The PDK used here is ASAP7 with modified .lib files: the timing, capacitance and power values were changed, while the .lef, .gds and wire RC files are unchanged. All results below are for the modified .lib, and differ from what the original PDK gives.

**src/rtl/if_stage.sv**
```systemverilog
// Instruction-fetch stage: program counter, imem word addressing, and the IF/ID
// pipeline register presented to Decode, with stall/flush and Execute redirects.
module if_stage #(
  parameter logic [31:0] RESET_PC = 32'h0000_0000,
  parameter int          IMEM_AW  = 6
) (
  input  logic               clk,
  input  logic               reset,
  input  logic               stall_f,
  input  logic               stall_d,
  input  logic               flush_d,
  input  logic               pc_src_e,
  input  logic [31:0]        pc_target_e,
  output logic [IMEM_AW-1:0] imem_a,
  input  logic [31:0]        imem_rd,
  output logic [31:0]        pc_f,
  output logic [31:0]        instr_d,
  output logic [31:0]        pc_d,
  output logic [31:0]        pc_plus4_d,
  output logic               valid_d,
  output logic               oor_d,
  output logic [31:0]        fetch_cnt
);

  localparam logic [31:0] NOP = 32'h0000_0013;

  // Control semantics: a redirect always moves the PC, even under stall_f.
  // On the IF/ID side flush_d beats stall_d, and stall_d holds every output.
  // fetch_cnt advances only on edges where IF/ID actually loads a fetch.

  logic [31:0] pc_plus4_f;
  logic [31:0] pc_next;
  logic        in_range;
  logic [31:0] fetch_word;

  assign pc_plus4_f = pc_f + 32'd4;
  assign in_range   = (pc_f[31:IMEM_AW+2] == '0);
  assign imem_a     = pc_f[IMEM_AW+1:2];
  assign fetch_word = in_range ? imem_rd : NOP;

  always_comb begin
    pc_next = pc_f;
    if (pc_src_e)
      pc_next = pc_target_e & 32'hFFFF_FFFC;
    else if (!stall_f)
      pc_next = pc_plus4_f;
  end

  always_ff @(posedge clk or posedge reset) begin
    if (reset)
      pc_f <= RESET_PC;
    else
      pc_f <= pc_next;
  end

  always_ff @(posedge clk or posedge reset) begin
    if (reset) begin
      instr_d    <= NOP;
      pc_d       <= '0;
      pc_plus4_d <= '0;
      valid_d    <= 1'b0;
      oor_d      <= 1'b0;
      fetch_cnt  <= '0;
    end else if (flush_d) begin
      instr_d    <= NOP;
      pc_d       <= '0;
      pc_plus4_d <= '0;
      valid_d    <= 1'b0;
      oor_d      <= 1'b0;
    end else if (!stall_d) begin
      instr_d    <= fetch_word;
      pc_d       <= pc_f;
      pc_plus4_d <= pc_plus4_f;
      valid_d    <= 1'b1;
      oor_d      <= ~in_range;
      fetch_cnt  <= fetch_cnt + 32'd1;
    end
  end

endmodule

```
**config.mk**
```make
export PLATFORM = asap7
export DESIGN_NAME = if_stage
export DESIGN_NICKNAME = d
export VERILOG_FILES = /design/src/rtl/if_stage.sv
export SDC_FILE = /design/constraint.sdc
export NUM_CORES = 1
export LEC_CHECK = 0
export ABC_CLOCK_PERIOD_IN_PS = 945
export BUFFER_PORTS_ARGS = -buffer_cell BUFx2_ASAP7_75t_R
export CORE_MARGIN = 1
export CORE_UTILIZATION = 54
export CORNER = TC
export DETAILED_ROUTE_END_ITERATION = 8
export PLACE_DENSITY = 0.82
export SYNTH_ARGS = -nofsm -noshare
export SYNTH_HDL_FRONTEND = slang
export SYNTH_SLANG_ARGS = --single-unit
export TC_NLDM_LIB_FILES = /design/modified/asap7sc7p5t_AO_RVT_TT_nldm_211120.lib /design/modified/asap7sc7p5t_INVBUF_RVT_TT_nldm_220122.lib /design/modified/asap7sc7p5t_OA_RVT_TT_nldm_211120.lib /design/modified/asap7sc7p5t_SIMPLE_RVT_TT_nldm_211120.lib /design/modified/asap7sc7p5t_SEQ_RVT_TT_nldm_220123.lib
```
**constraint.sdc**
```tcl
# times in ps, capacitances in fF
create_clock -name clk -period 945 [get_ports clk]
set_input_delay 47.25 -clock clk [delete_from_list [all_inputs] [get_ports clk]]
set_output_delay 47.25 -clock clk [all_outputs]
set_load 3 [all_outputs]
```
**asap7_excerpts/config.mk**
```make
# Some lines of asap7/config.mk
# A value set with ?= is a default, which the design's own settings replace.
export DONT_USE_CELLS          = *x1p*_ASAP7* *xp*_ASAP7*
export DONT_USE_CELLS          += SDF* ICG*
export IO_PLACER_H             ?= M4
export IO_PLACER_V             ?= M5
export MIN_ROUTING_LAYER       ?= M2
export MIN_CLK_ROUTING_LAYER   ?= M4
export MAX_ROUTING_LAYER       ?= M7
```
**asap7_excerpts/tech.lef**
```lef
# Some lines of asap7/lef/asap7_tech_1x_201209.lef
LAYER M1
  TYPE ROUTING ;
  DIRECTION VERTICAL ;
  PITCH 0.036 ;
  WIDTH 0.018 ;
END M1
LAYER M2
  TYPE ROUTING ;
  DIRECTION HORIZONTAL ;
  WIDTH 0.018 ;
  PITCH 0.045 0.036 ;
END M2
LAYER M3
  TYPE ROUTING ;
  DIRECTION VERTICAL ;
  PITCH 0.036 ;
  WIDTH 0.018 ;
END M3
LAYER M4
  TYPE ROUTING ;
  DIRECTION HORIZONTAL ;
  PITCH 0.048 ;
  WIDTH 0.024 ;
END M4
LAYER M5
  TYPE ROUTING ;
  DIRECTION VERTICAL ;
  PITCH 0.048 ;
  WIDTH 0.024 ;
END M5
LAYER M6
  TYPE ROUTING ;
  DIRECTION HORIZONTAL ;
  PITCH 0.064 ;
  WIDTH 0.032 ;
END M6
LAYER M7
  TYPE ROUTING ;
  DIRECTION VERTICAL ;
  PITCH 0.064 ;
  WIDTH 0.032 ;
  TYPE ROUTING ;
  DIRECTION VERTICAL ;
END M7
# Some lines of asap7/lef/asap7sc7p5t_28_R_1x_220121a.lef
SITE asap7sc7p5t
  CLASS CORE ;
  SIZE 0.054 BY 0.270 ;
END asap7sc7p5t
```
**asap7_excerpts/setRC.tcl**
```tcl
# Some lines of asap7/setRC.tcl
# kohm/um and fF/um, for estimates until the routed wires are extracted.
set_layer_rc -layer M2 -resistance 4.62311E-02 -capacitance 1.84542E-01
set_layer_rc -layer M3 -resistance 3.63251E-02 -capacitance 1.53955E-01
set_layer_rc -layer M4 -resistance 2.03083E-02 -capacitance 1.89434E-01
set_layer_rc -layer M5 -resistance 1.93005E-02 -capacitance 1.71593E-01
set_layer_rc -layer M6 -resistance 1.18619E-02 -capacitance 1.76146E-01
set_layer_rc -layer M7 -resistance 1.25311E-02 -capacitance 1.47030E-01
set_wire_rc -signal -resistance 3.23151E-02 -capacitance 1.73323E-01
set_wire_rc -clock -resistance 5.13971E-02 -capacitance 1.44549E-01
```
**asap7_excerpts/modified/cells.lib**
```liberty
/* modified .lib (not the original values) */
/* An excerpt, not the whole library; the values are the modified ones that the flow read. It holds,
   for a selection of cell families, the type with the most instances after synthesis of the first
   run. Some cells of the worst setup path after layout of the first run are included. Delay tables
   are given for some arcs of that path, cut to the rows and columns near its slews and loads. Where
   several tables fit an arc's edges, the slowest sets its delay; tables that set no delay on this
   path are left out. The other tables are samples, cut to their first index points. Units and
   nominal conditions, the same in each file, are given once. Other cells, attributes and tables are
   omitted. */
/* /design/modified/asap7sc7p5t_AO_RVT_TT_nldm_211120.lib (modified) */
library (asap7sc7p5t_AO_RVT_TT_nldm_211120) {
  delay_model : table_lookup;
  capacitive_load_unit (1,ff);
  leakage_power_unit : "1pW";
  time_unit : "1ps";
  voltage_unit : "1V";
  nom_voltage : 0.7;
  lu_table_template (delay_template_7x7_x1) {
    variable_1 : input_net_transition;
    variable_2 : total_output_net_capacitance;
  }
  cell (AO221x1_ASAP7_75t_R) {
    area : 0.1458;
    pin (Y) {
      direction : output;
      function : "(A1 * A2) + (B1 * B2) + (C)";
      timing () {
        related_pin : "C";
        timing_sense : positive_unate;
        timing_type : combinational;
        when : "(A1 * !A2 * B1 * !B2)";
        cell_fall (delay_template_7x7_x1) {
          index_1 ("5, 10, 20");
          index_2 ("0.72, 1.44, 2.88");
          values ( \
            "47.8172, 53.6575, 63.3371", \
            "49.8363, 55.7023, 65.4075", \
            "53.8415, 59.7344, 69.4245" \
          );
        }
      }
    }
    pin (A1) {
      direction : input;
      capacitance : 0.47191;
    }
    pin (A2) {
      direction : input;
      capacitance : 0.437606;
    }
    pin (B1) {
      direction : input;
      capacitance : 0.517836;
    }
    pin (B2) {
      direction : input;
      capacitance : 0.484954;
    }
    pin (C) {
      direction : input;
      capacitance : 0.481658;
    }
  }
  cell (AO32x1_ASAP7_75t_R) {
    area : 0.11664;
    leakage_power () {
      value : 145.117;
    }
    pin (Y) {
      direction : output;
      function : "(A1 * A2 * A3) + (B1 * B2)";
    }
    pin (A1) {
      direction : input;
      capacitance : 0.502399;
    }
    pin (A2) {
      direction : input;
      capacitance : 0.416872;
    }
    pin (A3) {
      direction : input;
      capacitance : 0.465327;
    }
    pin (B1) {
      direction : input;
      capacitance : 0.443051;
    }
    pin (B2) {
      direction : input;
      capacitance : 0.401133;
    }
  }
}
/* /design/modified/asap7sc7p5t_INVBUF_RVT_TT_nldm_220122.lib (modified) */
library (asap7sc7p5t_INVBUF_RVT_TT_nldm_211120) {
  lu_table_template (delay_template_7x7_x1) {
    variable_1 : input_net_transition;
    variable_2 : total_output_net_capacitance;
  }
  power_lut_template (power_template_7x7_x1) {
    variable_1 : input_transition_time;
    variable_2 : total_output_net_capacitance;
  }
  cell (BUFx2_ASAP7_75t_R) {
    area : 0.0729;
    leakage_power () {
      value : 151.433;
    }
    pin (Y) {
      direction : output;
      function : "A";
      timing () {
        related_pin : "A";
        timing_sense : positive_unate;
        timing_type : combinational;
        cell_rise (delay_template_7x7_x1) {
          index_1 ("5, 10, 20");
          index_2 ("1.44, 2.88, 5.76");
          values ( \
            "21.5953, 25.8233, 33.4423", \
            "23.8621, 28.0014, 35.7599", \
            "27.9817, 32.1489, 39.7342" \
          );
        }
      }
    }
    pin (A) {
      direction : input;
      capacitance : 0.491537;
    }
  }
  cell (INVx1_ASAP7_75t_R) {
    area : 0.04374;
    leakage_power () {
      value : 59.3442;
    }
    pin (Y) {
      direction : output;
      function : "!A";
      timing () {
        related_pin : "A";
        timing_sense : negative_unate;
        timing_type : combinational;
        cell_rise (delay_template_7x7_x1) {
          index_1 ("5, 10");
          index_2 ("0.72, 1.44, 2.88");
          values ( \
            "6.21643, 8.85712, 14.018", \
            "7.82942, 10.4543, 15.5816" \
          );
        }
      }
      internal_power () {
        related_pin : "A";
        rise_power (power_template_7x7_x1) {
          index_1 ("5, 10, 20");
          index_2 ("0.72, 1.44");
          values ( \
            "0.2006, 0.205849", \
            "0.191791, 0.196743", \
            "0.188702, 0.191832" \
          );
        }
      }
    }
    pin (A) {
      direction : input;
      capacitance : 0.805906;
    }
  }
}
/* /design/modified/asap7sc7p5t_OA_RVT_TT_nldm_211120.lib (modified) */
library (asap7sc7p5t_OA_RVT_TT_nldm_211120) {
  lu_table_template (delay_template_7x7_x1) {
    variable_1 : input_net_transition;
    variable_2 : total_output_net_capacitance;
  }
  cell (OA211x2_ASAP7_75t_R) {
    area : 0.11664;
    leakage_power () {
      value : 156.862;
    }
    pin (Y) {
      direction : output;
      function : "(A1 * B * C) + (A2 * B * C)";
      timing () {
        related_pin : "A2";
        timing_sense : positive_unate;
        timing_type : combinational;
        cell_fall (delay_template_7x7_x1) {
          index_1 ("40, 80");
          index_2 ("1.44, 2.88");
          values ( \
            "52.643, 57.4854", \
            "66.0847, 71.1753" \
          );
        }
      }
    }
    pin (A1) {
      direction : input;
      capacitance : 0.492973;
    }
    pin (A2) {
      direction : input;
      capacitance : 0.522077;
    }
    pin (B) {
      direction : input;
      capacitance : 0.39775;
    }
    pin (C) {
      direction : input;
      capacitance : 0.408499;
    }
  }
}
/* /design/modified/asap7sc7p5t_SIMPLE_RVT_TT_nldm_211120.lib (modified) */
library (asap7sc7p5t_SIMPLE_RVT_TT_nldm_211120) {
  lu_table_template (delay_template_7x7_x1) {
    variable_1 : input_net_transition;
    variable_2 : total_output_net_capacitance;
  }
  power_lut_template (power_template_7x7_x1) {
    variable_1 : input_transition_time;
    variable_2 : total_output_net_capacitance;
  }
  cell (AND2x2_ASAP7_75t_R) {
    area : 0.08748;
    leakage_power () {
      value : 104.85;
    }
    pin (Y) {
      direction : output;
      function : "(A * B)";
      timing () {
        related_pin : "A";
        timing_sense : positive_unate;
        timing_type : combinational;
        cell_rise (delay_template_7x7_x1) {
          index_1 ("5, 10");
          index_2 ("1.44, 2.88, 5.76");
          values ( \
            "25.7043, 30.4441, 38.6792", \
            "27.3066, 32.0321, 40.2989" \
          );
        }
      }
    }
    pin (A) {
      direction : input;
      capacitance : 0.633157;
    }
    pin (B) {
      direction : input;
      capacitance : 0.689482;
    }
  }
  cell (NAND2x1_ASAP7_75t_R) {
    area : 0.08748;
    leakage_power () {
      value : 62.0401;
    }
    pin (Y) {
      direction : output;
      function : "(!A) + (!B)";
      timing () {
        related_pin : "A";
        timing_sense : negative_unate;
        timing_type : combinational;
        cell_rise (delay_template_7x7_x1) {
          index_1 ("5, 10, 20");
          index_2 ("0.72, 1.44, 2.88");
          values ( \
            "11.4148, 14.6754, 21.0351", \
            "13.3018, 16.6694, 23.0078", \
            "17.3258, 20.63, 27.0469" \
          );
        }
      }
    }
    pin (A) {
      direction : input;
      capacitance : 0.960478;
    }
    pin (B) {
      direction : input;
      capacitance : 0.960621;
    }
  }
  cell (NOR2x1_ASAP7_75t_R) {
    area : 0.08748;
    leakage_power () {
      value : 52.5202;
    }
    pin (Y) {
      direction : output;
      function : "(!A * !B)";
      timing () {
        related_pin : "A";
        timing_sense : negative_unate;
        timing_type : combinational;
        cell_rise (delay_template_7x7_x1) {
          index_1 ("5, 10");
          index_2 ("0.72, 1.44, 2.88");
          values ( \
            "8.45149, 11.0064, 16.0395", \
            "9.82071, 12.3957, 17.455" \
          );
        }
      }
    }
    pin (A) {
      direction : input;
      capacitance : 1.38188;
    }
    pin (B) {
      direction : input;
      capacitance : 1.40371;
    }
  }
  cell (OR3x1_ASAP7_75t_R) {
    area : 0.08748;
    leakage_power () {
      value : 105.702;
    }
    pin (Y) {
      direction : output;
      function : "(A) + (B) + (C)";
      timing () {
        related_pin : "B";
        timing_sense : positive_unate;
        timing_type : combinational;
        cell_fall (delay_template_7x7_x1) {
          index_1 ("40, 80, 160");
          index_2 ("1.44, 2.88, 5.76, 11.52");
          values ( \
            "42.9849, 49.5663, 60.9271, 81.9629", \
            "50.6079, 57.4207, 69.1177, 90.4168", \
            "61.9135, 69.0531, 80.9497, 102.407" \
          );
        }
      }
    }
    pin (A) {
      direction : input;
      capacitance : 0.615169;
    }
    pin (B) {
      direction : input;
      capacitance : 0.575184;
    }
    pin (C) {
      direction : input;
      capacitance : 0.575482;
    }
  }
  cell (OR5x1_ASAP7_75t_R) {
    area : 0.11664;
    pin (Y) {
      direction : output;
      function : "(A) + (B) + (C) + (D) + (E)";
      timing () {
        related_pin : "E";
        timing_sense : positive_unate;
        timing_type : combinational;
        cell_fall (delay_template_7x7_x1) {
          index_1 ("10, 20, 40, 80");
          index_2 ("0.72, 1.44, 2.88, 5.76, 11.52, 23.04");
          values ( \
            "51.1831, 56.1561, 64.1706, 77.2179, 99.7814, 141.774", \
            "53.2563, 58.235, 66.2429, 79.2881, 101.873, 143.866", \
            "56.8099, 61.8037, 69.8003, 82.8439, 105.42, 147.429", \
            "62.1419, 67.228, 75.3363, 88.4998, 111.168, 153.1" \
          );
        }
      }
    }
    pin (A) {
      direction : input;
      capacitance : 0.537327;
    }
    pin (B) {
      direction : input;
      capacitance : 0.488454;
    }
    pin (C) {
      direction : input;
      capacitance : 0.486726;
    }
    pin (D) {
      direction : input;
      capacitance : 0.487381;
    }
    pin (E) {
      direction : input;
      capacitance : 0.526182;
    }
  }
  cell (TIEHIx1_ASAP7_75t_R) {
    area : 0.04374;
    leakage_power () {
      value : 0.832991;
    }
    pin (H) {
      direction : output;
      function : "1";
    }
  }
  cell (XNOR2x2_ASAP7_75t_R) {
    area : 0.16038;
    leakage_power () {
      value : 238.902;
    }
    pin (Y) {
      direction : output;
      function : "(A * B) + (!A * !B)";
      timing () {
        related_pin : "A";
        timing_sense : positive_unate;
        timing_type : combinational;
        when : "B";
        cell_rise (delay_template_7x7_x1) {
          index_1 ("5, 10, 20");
          index_2 ("1.44, 2.88, 5.76");
          values ( \
            "19.8862, 23.2423, 29.0058", \
            "20.9348, 24.2904, 30.055", \
            "22.9763, 26.3209, 32.064" \
          );
        }
      }
      internal_power () {
        related_pin : "B";
        when : "!A";
        rise_power (power_template_7x7_x1) {
          index_1 ("5, 10");
          index_2 ("1.44, 2.88");
          values ( \
            "0.621908, 0.631862", \
            "0.61688, 0.626421" \
          );
        }
      }
    }
    pin (A) {
      direction : input;
      capacitance : 1.18664;
    }
    pin (B) {
      direction : input;
      capacitance : 1.14722;
    }
  }
}
/* /design/modified/asap7sc7p5t_SEQ_RVT_TT_nldm_220123.lib (modified) */
library (asap7sc7p5t_SEQ_RVT_TT_nldm_220123) {
  lu_table_template (delay_template_7x7) {
    variable_1 : input_net_transition;
    variable_2 : total_output_net_capacitance;
  }
  power_lut_template (passive_power_template_7x1) {
    variable_1 : input_transition_time;
  }
  cell (DFFASRHQNx1_ASAP7_75t_R) {
    area : 0.37908;
    leakage_power () {
      value : 219.302;
    }
    pin (QN) {
      direction : output;
      function : "IQN";
      timing () {
        related_pin : "CLK";
        timing_sense : non_unate;
        timing_type : rising_edge;
        cell_fall (delay_template_7x7) {
          index_1 ("10, 20, 40");
          index_2 ("2.88, 5.76, 11.52, 23.04");
          values ( \
            "75.1505, 89.7882, 113.353, 155.616", \
            "78.8138, 93.4541, 117.021, 159.285", \
            "84.9916, 99.6362, 123.22, 165.451" \
          );
        }
      }
    }
    pin (CLK) {
      direction : input;
      capacitance : 0.634172;
      internal_power () {
        when : "(!D * !RESETN * !SETN * !QN)";
        rise_power (passive_power_template_7x1) {
          index_1 ("5, 10");
          values ( \
            "0.363139, 0.359187" \
          );
        }
      }
    }
    pin (D) {
      direction : input;
      capacitance : 0.7695;
    }
    pin (RESETN) {
      direction : input;
      capacitance : 1.01351;
    }
    pin (SETN) {
      direction : input;
      capacitance : 1.47885;
    }
    ff (IQN,IQNN) {
      clear : "!SETN";
      clocked_on : "CLK";
      next_state : "!D";
      preset : "!RESETN";
    }
  }
}
```
# results with the modified .lib
# The excerpt's cells in the synthesized netlist of the first run
# cell count area_um2
set synth_cells_by_type {}
lappend synth_cells_by_type {INVx1 169 7.392}
lappend synth_cells_by_type {DFFASRHQNx1 157 59.516}
lappend synth_cells_by_type {BUFx2 61 4.447}
lappend synth_cells_by_type {OR3x1 43 3.762}
lappend synth_cells_by_type {XNOR2x2 42 6.736}
lappend synth_cells_by_type {AO32x1 40 4.666}
lappend synth_cells_by_type {AND2x2 38 3.324}
lappend synth_cells_by_type {OA211x2 36 4.199}
lappend synth_cells_by_type {NAND2x1 35 3.062}
lappend synth_cells_by_type {NOR2x1 16 1.400}
lappend synth_cells_by_type {AO221x1 11 1.604}
lappend synth_cells_by_type {OR5x1 8 0.933}
lappend synth_cells_by_type {TIEHIx1 1 0.044}
lappend synth_cells_by_type {{other types (19)} 157 16.519}
lappend synth_cells_by_type {total 814 117.602}

# Slew, load and delay along the final worst setup path of the first run
# Extracted parasitics: loads include the wires, and delays are computed at the effective capacitance, not at the whole load.
dict set report layout_path_start {
  path_type {flip-flop to flip-flop}
  launch_clock_arrival_ps 108.3
}
# cell pins edge_in_out input_wire_delay_ps input_transition_ps output_load_fF arc_delay_ps
set layout_arcs {}
lappend layout_arcs {DFFASRHQNx1 CLK->QN rise->fall 0.0 24.7 6.57 97.9}
lappend layout_arcs {OR5x1 E->Y fall->fall 0.6 69.4 1.25 64.4}
lappend layout_arcs {OR5x1 E->Y fall->fall 0.1 22.9 17.86 122.0}
lappend layout_arcs {OR3x1 B->Y fall->fall 6.6 155.6 5.44 78.6}
lappend layout_arcs {OA211x2 A2->Y fall->fall 0.8 52.0 0.63 53.9}
lappend layout_arcs {AO221x1 C->Y fall->fall 0.1 18.8 0.82 54.2}
dict set report layout_capture {
  arrival_time_ps 587.3
  required_ps 1042.4
  path_slack_ps 455.0
}

# results with the modified .lib
==> results.cfg, run 1 <==
[cells_and_area]
fill_cells = 1057
antennaDiodeCount = 0
nets = 1331
drive_above_1_share = 0.412
multiInputGateArea_um2 = 45.1
area_delta_synth_final_pct = 30.0
regArea_um2 = 59.5

[sta]
finalSetupTns_ps = 0
finalMaxSlewViolations = 0
layout_setup_ws_ps = 455
timing.final.crit_period_ps = 490
final-setup-viol-count = 0
rsz0062_at_grt = false
period_share = 0.518
fmax_mhz = 2040
hold_viol = 0
fin_skew_ps = 8.27
slew_headroom = 0.119
worst_slew_pin_slew_ps = 282

[critical_path]
path_class = reg -> reg
crit_path_max_fanout = 21
required_ps = 1042
startpoint_type = flip-flop
arrival_ps = 587
cp-end-kind = flip-flop

[die]
initial_core_util = 0.549
core_area_um2 = 214
die_w_um = 16.8
die-area_um2 = 281
io_pins = 238
die_h_um = 16.8
rows = 54

[logic_synthesis]
ys_seq_area_frac = 0.506
syn_area_um2 = 118
synth_cell_types = 32
yosysMostFrequentCell = INVx1
synth_top_area_cell = DFFASRHQNx1
synthArstFlopShare = 1.00
yosys_most_used_dff = DFFASRHQNx1
synth.top_cell.area_share = 0.506
yosys_warnings = 1
synthCells = 814
synth.avg_cell_area_um2 = 0.144
synthTopCellsByCount = INVx1 (169), DFFASRHQNx1 (157), BUFx2 (61)
synth.area.top_cells = DFFASRHQNx1 (51%), INVx1 (6.3%), XNOR2x2 (5.7%)
ys_seq_elements = 157

[global_routing]
grt-ovfl-total = 0
grt_max_degree = 80
track_usage = 0.120
grt_pass1_vias = 8491
grt_pass1_wl_um = 4390

[detailed_routing]
drc_errors = 0
drt-pass1-iter-count = 4
avgViaCountPerCell = 6.91
antenna_left = 0
num_vias = 9543
drt-initial-drc-count = 205
routedWlPerCell_um = 2.05
wl_um = 2830

[cts]
cts_tree = built
clk_pin_slew_ps = 25
cts_resized = 0
cts_root_buf = BUFx4
clk_latency_ps = 109
htreeDepth = 4
clockBufferDepth = 2
cts_sinks = 157
numCtsBuffers = 17

[place]
post-place-ws_ps = 434
gp_congestion = 0.571
port_buffers = 233
dpl.hpwl_um = 1980

[worst_hold_path]
hold_path_class = in -> reg

[power]
p_total_uw = 577
powerDensity_nw_per_um2 = 3770
p_leak_nw = 103
ir_drop_mv = 1.49

[outcome]
status = finished clean

[job]
max_cap_violations = 0
==> layout by cell type, fill, tap and decap left out, types with 2 or more instances in the layout <==
cell | synthesis | routed
OR2x2 | 17 | 17
AND2x2 | 38 | 38
OA21x2 | 8 | 8
OA211x2 | 36 | 36
OR5x1 | 8 | 8
TIELOx1 | 1 | 2
INVx5 | 0 | 3
BUFx2 | 61 | 339
AO32x1 | 40 | 40
OR4x1 | 24 | 24
XOR2x2 | 2 | 2
OA22x2 | 2 | 2
NAND2x1 | 35 | 35
OAI21x1 | 20 | 20
NOR3x1 | 3 | 3
BUFx10 | 0 | 18
AND5x1 | 4 | 4
BUFx16f | 0 | 2
AO21x1 | 26 | 26
TIEHIx1 | 1 | 157
AND3x1 | 22 | 22
XNOR2x2 | 42 | 42
AO22x1 | 4 | 4
DFFASRHQNx1 | 157 | 157
INVx1 | 169 | 168
AO221x1 | 11 | 11
INVx3 | 0 | 2
BUFx3 | 8 | 3
AND4x1 | 5 | 5
AOI22x1 | 3 | 3
OR3x1 | 43 | 43
NOR2x1 | 16 | 16
AO31x2 | 4 | 4
INVx4 | 0 | 4
==> worst max-delay path: stages (launching register included) <==
cell,delay [ps]
DFFASRHQNx1,98
OR5x1,64
OR5x1,122
OR3x1,79
OA211x2,54
AO221x1,54
==> final timing paths <==
| path | from | to | slack, ps | depth (start not counted) |
|---|---|---|---|---|
| setup / recovery | pc_f[13] | pc_plus4_d[20] | 455 | 5 |
| hold / removal | pc_target_e[26] | pc_f[26] | 6 | 3 |
| setup reg to reg | pc_f[13] | pc_plus4_d[20] | 455 | 5 |
| hold reg to reg | instr_d[0] | instr_d[0] | 72 | 1 |
| max in group asynchronous | reset | instr_d[26] | 703 | 5 |
| min in group asynchronous | reset | instr_d[13] | 9 | 4 |
==> where the power goes <==
group / switching, mW / internal, mW / total [mW]
logic: 0.0679 / 0.0625 / 0.131
registers: 0.0185 / 0.213 / 0.231
clock network: 0.0981 / 0.117 / 0.215
total: 0.184 / 0.392 / 0.577
==> timing repair <==
item	CTS	global route
hold buffers	104	3
endpoints found under the hold margin	136	12
setup buffers	0	0
==> through the flow <==
step	util	std cells	hold WS (ps)	instance area [µm²]
after floorplan	-	971	59.0	124
after global placement	0.651	1243	71.8	139
after detailed placement	0.651	1243	72.4	139
after CTS	0.713	1379	0.123	153
after global routing	0.714	1382	1.21	153
final	0.714	1382	6.40	153
==> per-layer routing <==
metal / vias up / global-route usage / wire length (µm)
M1: 3413 / - / -
M2: 5064 / 0.272 / 900
M4: 168 / 0.0388 / 397
M7: - / 0 / 0
M6: 0 / 0 / 0
M5: 3 / 0.0326 / 115
M3: 895 / 0.248 / 1420
==> logic make-up (layout without fill, tap and decap cells) <==
| family | after synthesis | count (layout) | share of synthesized area |
|---|---|---|---|
| buffers and inverters | 241 | 544 | 0.110 |
| AND/OR/NAND/NOR | 215 | 215 | 0.168 |
| flip-flops | 157 | 157 | 0.506 |
| AO/OA/AOI/OAI | 155 | 155 | 0.155 |
| XOR/XNOR | 44 | 44 | 0.0600 |
| other | 2 | 159 | 0.000744 |
==> state kept, by name, indices dropped and copies added, names as in the netlist <==
| signal | cells |
|---|---|
| pc_f | 30 |
| instr_d | 32 |
| fetch_cnt | 32 |
| pc_d | 31 |
| oor_d | 1 |
| pc_plus4_d | 30 |
| valid_d | 1 |
==> final cells by class <==
| type | count | area share |
|---|---|---|
| tie | 159 | 0.0455 |
| multi-input combinational | 414 | 0.295 |
| clock inverter | 10 | 0.00753 |
| inverter | 169 | 0.0486 |
| clock buffer | 22 | 0.0297 |
| tap | 108 | 0.0206 |
| timing repair buffer | 343 | 0.164 |
| sequential | 157 | 0.389 |
Note: power is estimated with default switching activity, not from simulation.
==> run 2: changes to the inputs <==
--- a/config.mk
+++ b/config.mk
@@ -5,7 +5,7 @@
 export SDC_FILE = /design/constraint.sdc
 export NUM_CORES = 1
 export LEC_CHECK = 0
-export ABC_CLOCK_PERIOD_IN_PS = 945
+export ABC_CLOCK_PERIOD_IN_PS = 470
 export BUFFER_PORTS_ARGS = -buffer_cell BUFx2_ASAP7_75t_R
 export CORE_MARGIN = 1
 export CORE_UTILIZATION = 54
==> constraint.sdc (replaced) <==
# times in ps, capacitances in fF
create_clock -name clk -period 470 [get_ports clk]
set_input_delay 23.5 -clock clk [delete_from_list [all_inputs] [get_ports clk]]
set_output_delay 23.5 -clock clk [all_outputs]
set_load 3 [all_outputs]
# results with the modified .lib
==> results.cfg, run 2 (synthesized netlist as in run 1, its figures left out) <==
[outcome]
status = complete, but fails checks
violations = negative hold slack

[place]
dpl.hpwl_um = 1990
post_dp_cell_area_um2 = 141
gp_congestion = 0.558
port_buffers = 233
post-place-ws_ps = 53.6

[power]
powerDensity_nw_per_um2 = 7310
p_leak_nw = 113
ir_drop_mv = 3.75

[critical_path]
r2r_slack_ps = 29
required_ps = 571
setup.worst_path.start = pc_f[3]
r2r-end = pc_f[24]
r2r_start = pc_f[3]
cp-end-kind = flip-flop
crit_path_max_fanout = 12
r2r.worst_path.cells = 6
path_class = reg -> reg
startpoint_type = flip-flop
arrival_ps = 542

[detailed_routing]
num_vias = 9908
routedWlPerCell_um = 2.03
dr_wl_m4_um = 411
wl_m3_um = 1540
antenna_left = 0
wl_m2_um = 919
drt-pass1-iter-count = 5
avgViaCountPerCell = 6.75
wl_um = 2990
drt-initial-drc-count = 255
drc_errors = 0

[cells_and_area]
drive_above_1_share = 0.449
area_delta_synth_final_pct = 35.8
final_area_um2 = 160
fin_util = 0.746
nets = 1417
layout_commonest_cell = BUFx2
layout_common_cells = BUFx2 (406), INVx1 (168), DFFASRHQNx1 (157), TIEHIx1 (157), OR3x1 (43)
top_regs = fetch_cnt: 32 flops, instr_d: 32 flops, pc_d: 31 flops
antennaDiodeCount = 0

[global_routing]
grt_pass1_vias = 9016
track_usage = 0.128
grt-ovfl-total = 0
grt_max_degree = 90
grt_pass1_wl_um = 4660

[cts]
cts_tree = built
clk_latency_ps = 108
clockBufferDepth = 2
numCtsBuffers = 17
cts_resized = 0
htreeDepth = 4
cts_root_buf = BUFx4
cts_sinks = 157
clk_pin_slew_ps = 26

[sta]
fmax_mhz = 2270
timing.final.crit_period_ps = 441
finalMaxSlewViolations = 0
fin_skew_ps = 8.46
hold_viol = 1
period_share = 0.938
final-setup-viol-count = 0
timing.hold.ws_ps = -1.53
worst_slew_pin_slew_ps = 275
slew_headroom = 0.139
rsz0062_at_grt = false
finalSetupTns_ps = 0
layout_setup_ws_ps = 29.1

[die]
core_area_um2 = 214
rows = 54
io_pins = 238
die_h_um = 16.8
initial_core_util = 0.549
die_w_um = 16.8
die-area_um2 = 281

[worst_hold_path]
hold_path_class = in -> async

[job]
max_cap_violations = 0
==> run 2: routing by layer <==
metal / global-route usage / vias to the layer above / share of wire
M1: - / 3585 / -
M2: 0.282 / 5274 / 0.31
M3: 0.272 / 888 / 0.52
M4: 0.0388 / 161 / 0.14
M5: 0.0359 / 0 / 0.038
M6: 0 / 0 / 0
M7: 0 / - / 0
==> run 2: final cells by class <==
cell class	instances	area (µm²)
tie cells	159	6.95
fillers	978	54.5
flip-flops and latches	157	59.5
clock inverters	13	1.72
repair buffers	429	31.8
inverters	169	7.45
clock buffers	19	4.01
well taps	108	3.15
multi-input cells	414	45.1
==> run 2: worst max-delay path by stage <==
| stage | cells after the start | slack, ps | end |
|---|---|---|---|
| 5_1_grt | 6 | 21 | pc_f[24] |
| 3_3_place_gp | 5 | 57 | pc_plus4_d[20] |
| 3_5_place_dp | 5 | 54 | pc_plus4_d[20] |
| 4_1_cts | 6 | 34 | pc_f[24] |
| 6_report | 6 | 29 | pc_f[24] |
| 2_1_floorplan | 1 | 68 | instr_d[0] |
==> run 2: stage by stage <==
step | hold slack (ps) | instances | total power [mW]
6_report | -1.53 | 1468 | 1.17
5_1_grt | 0.857 | 1468 | 1.19
4_1_cts | 1.10 | 1465 | 1.16
3_5_place_dp | 59.3 | 1262 | 0.726
3_3_place_gp | 58.6 | 1262 | 0.723
2_1_floorplan | 35.2 | 971 | 0.661
==> run 2: timing repair <==
item,in CTS,in global routing
hold buffers,171,3
setup buffers,0,0
hold endpoints to repair,153,26
==> run 2: worst max-delay path, cell delays in order (launching register included) <==
cell and delay [ps]:
DFFASRHQNx1 87, OR5x1 95, OR4x1 71, OR3x1 55, OR4x1 48, OA211x2 48, BUFx2 28
==> run 2: report_power, final <==
group	internal [mW]	switching [mW]	total, mW
Clock	0.218	0.210	0.428
Sequential	0.428	0.0333	0.461
Combinational	0.135	0.143	0.278
Total	0.781	0.387	1.17
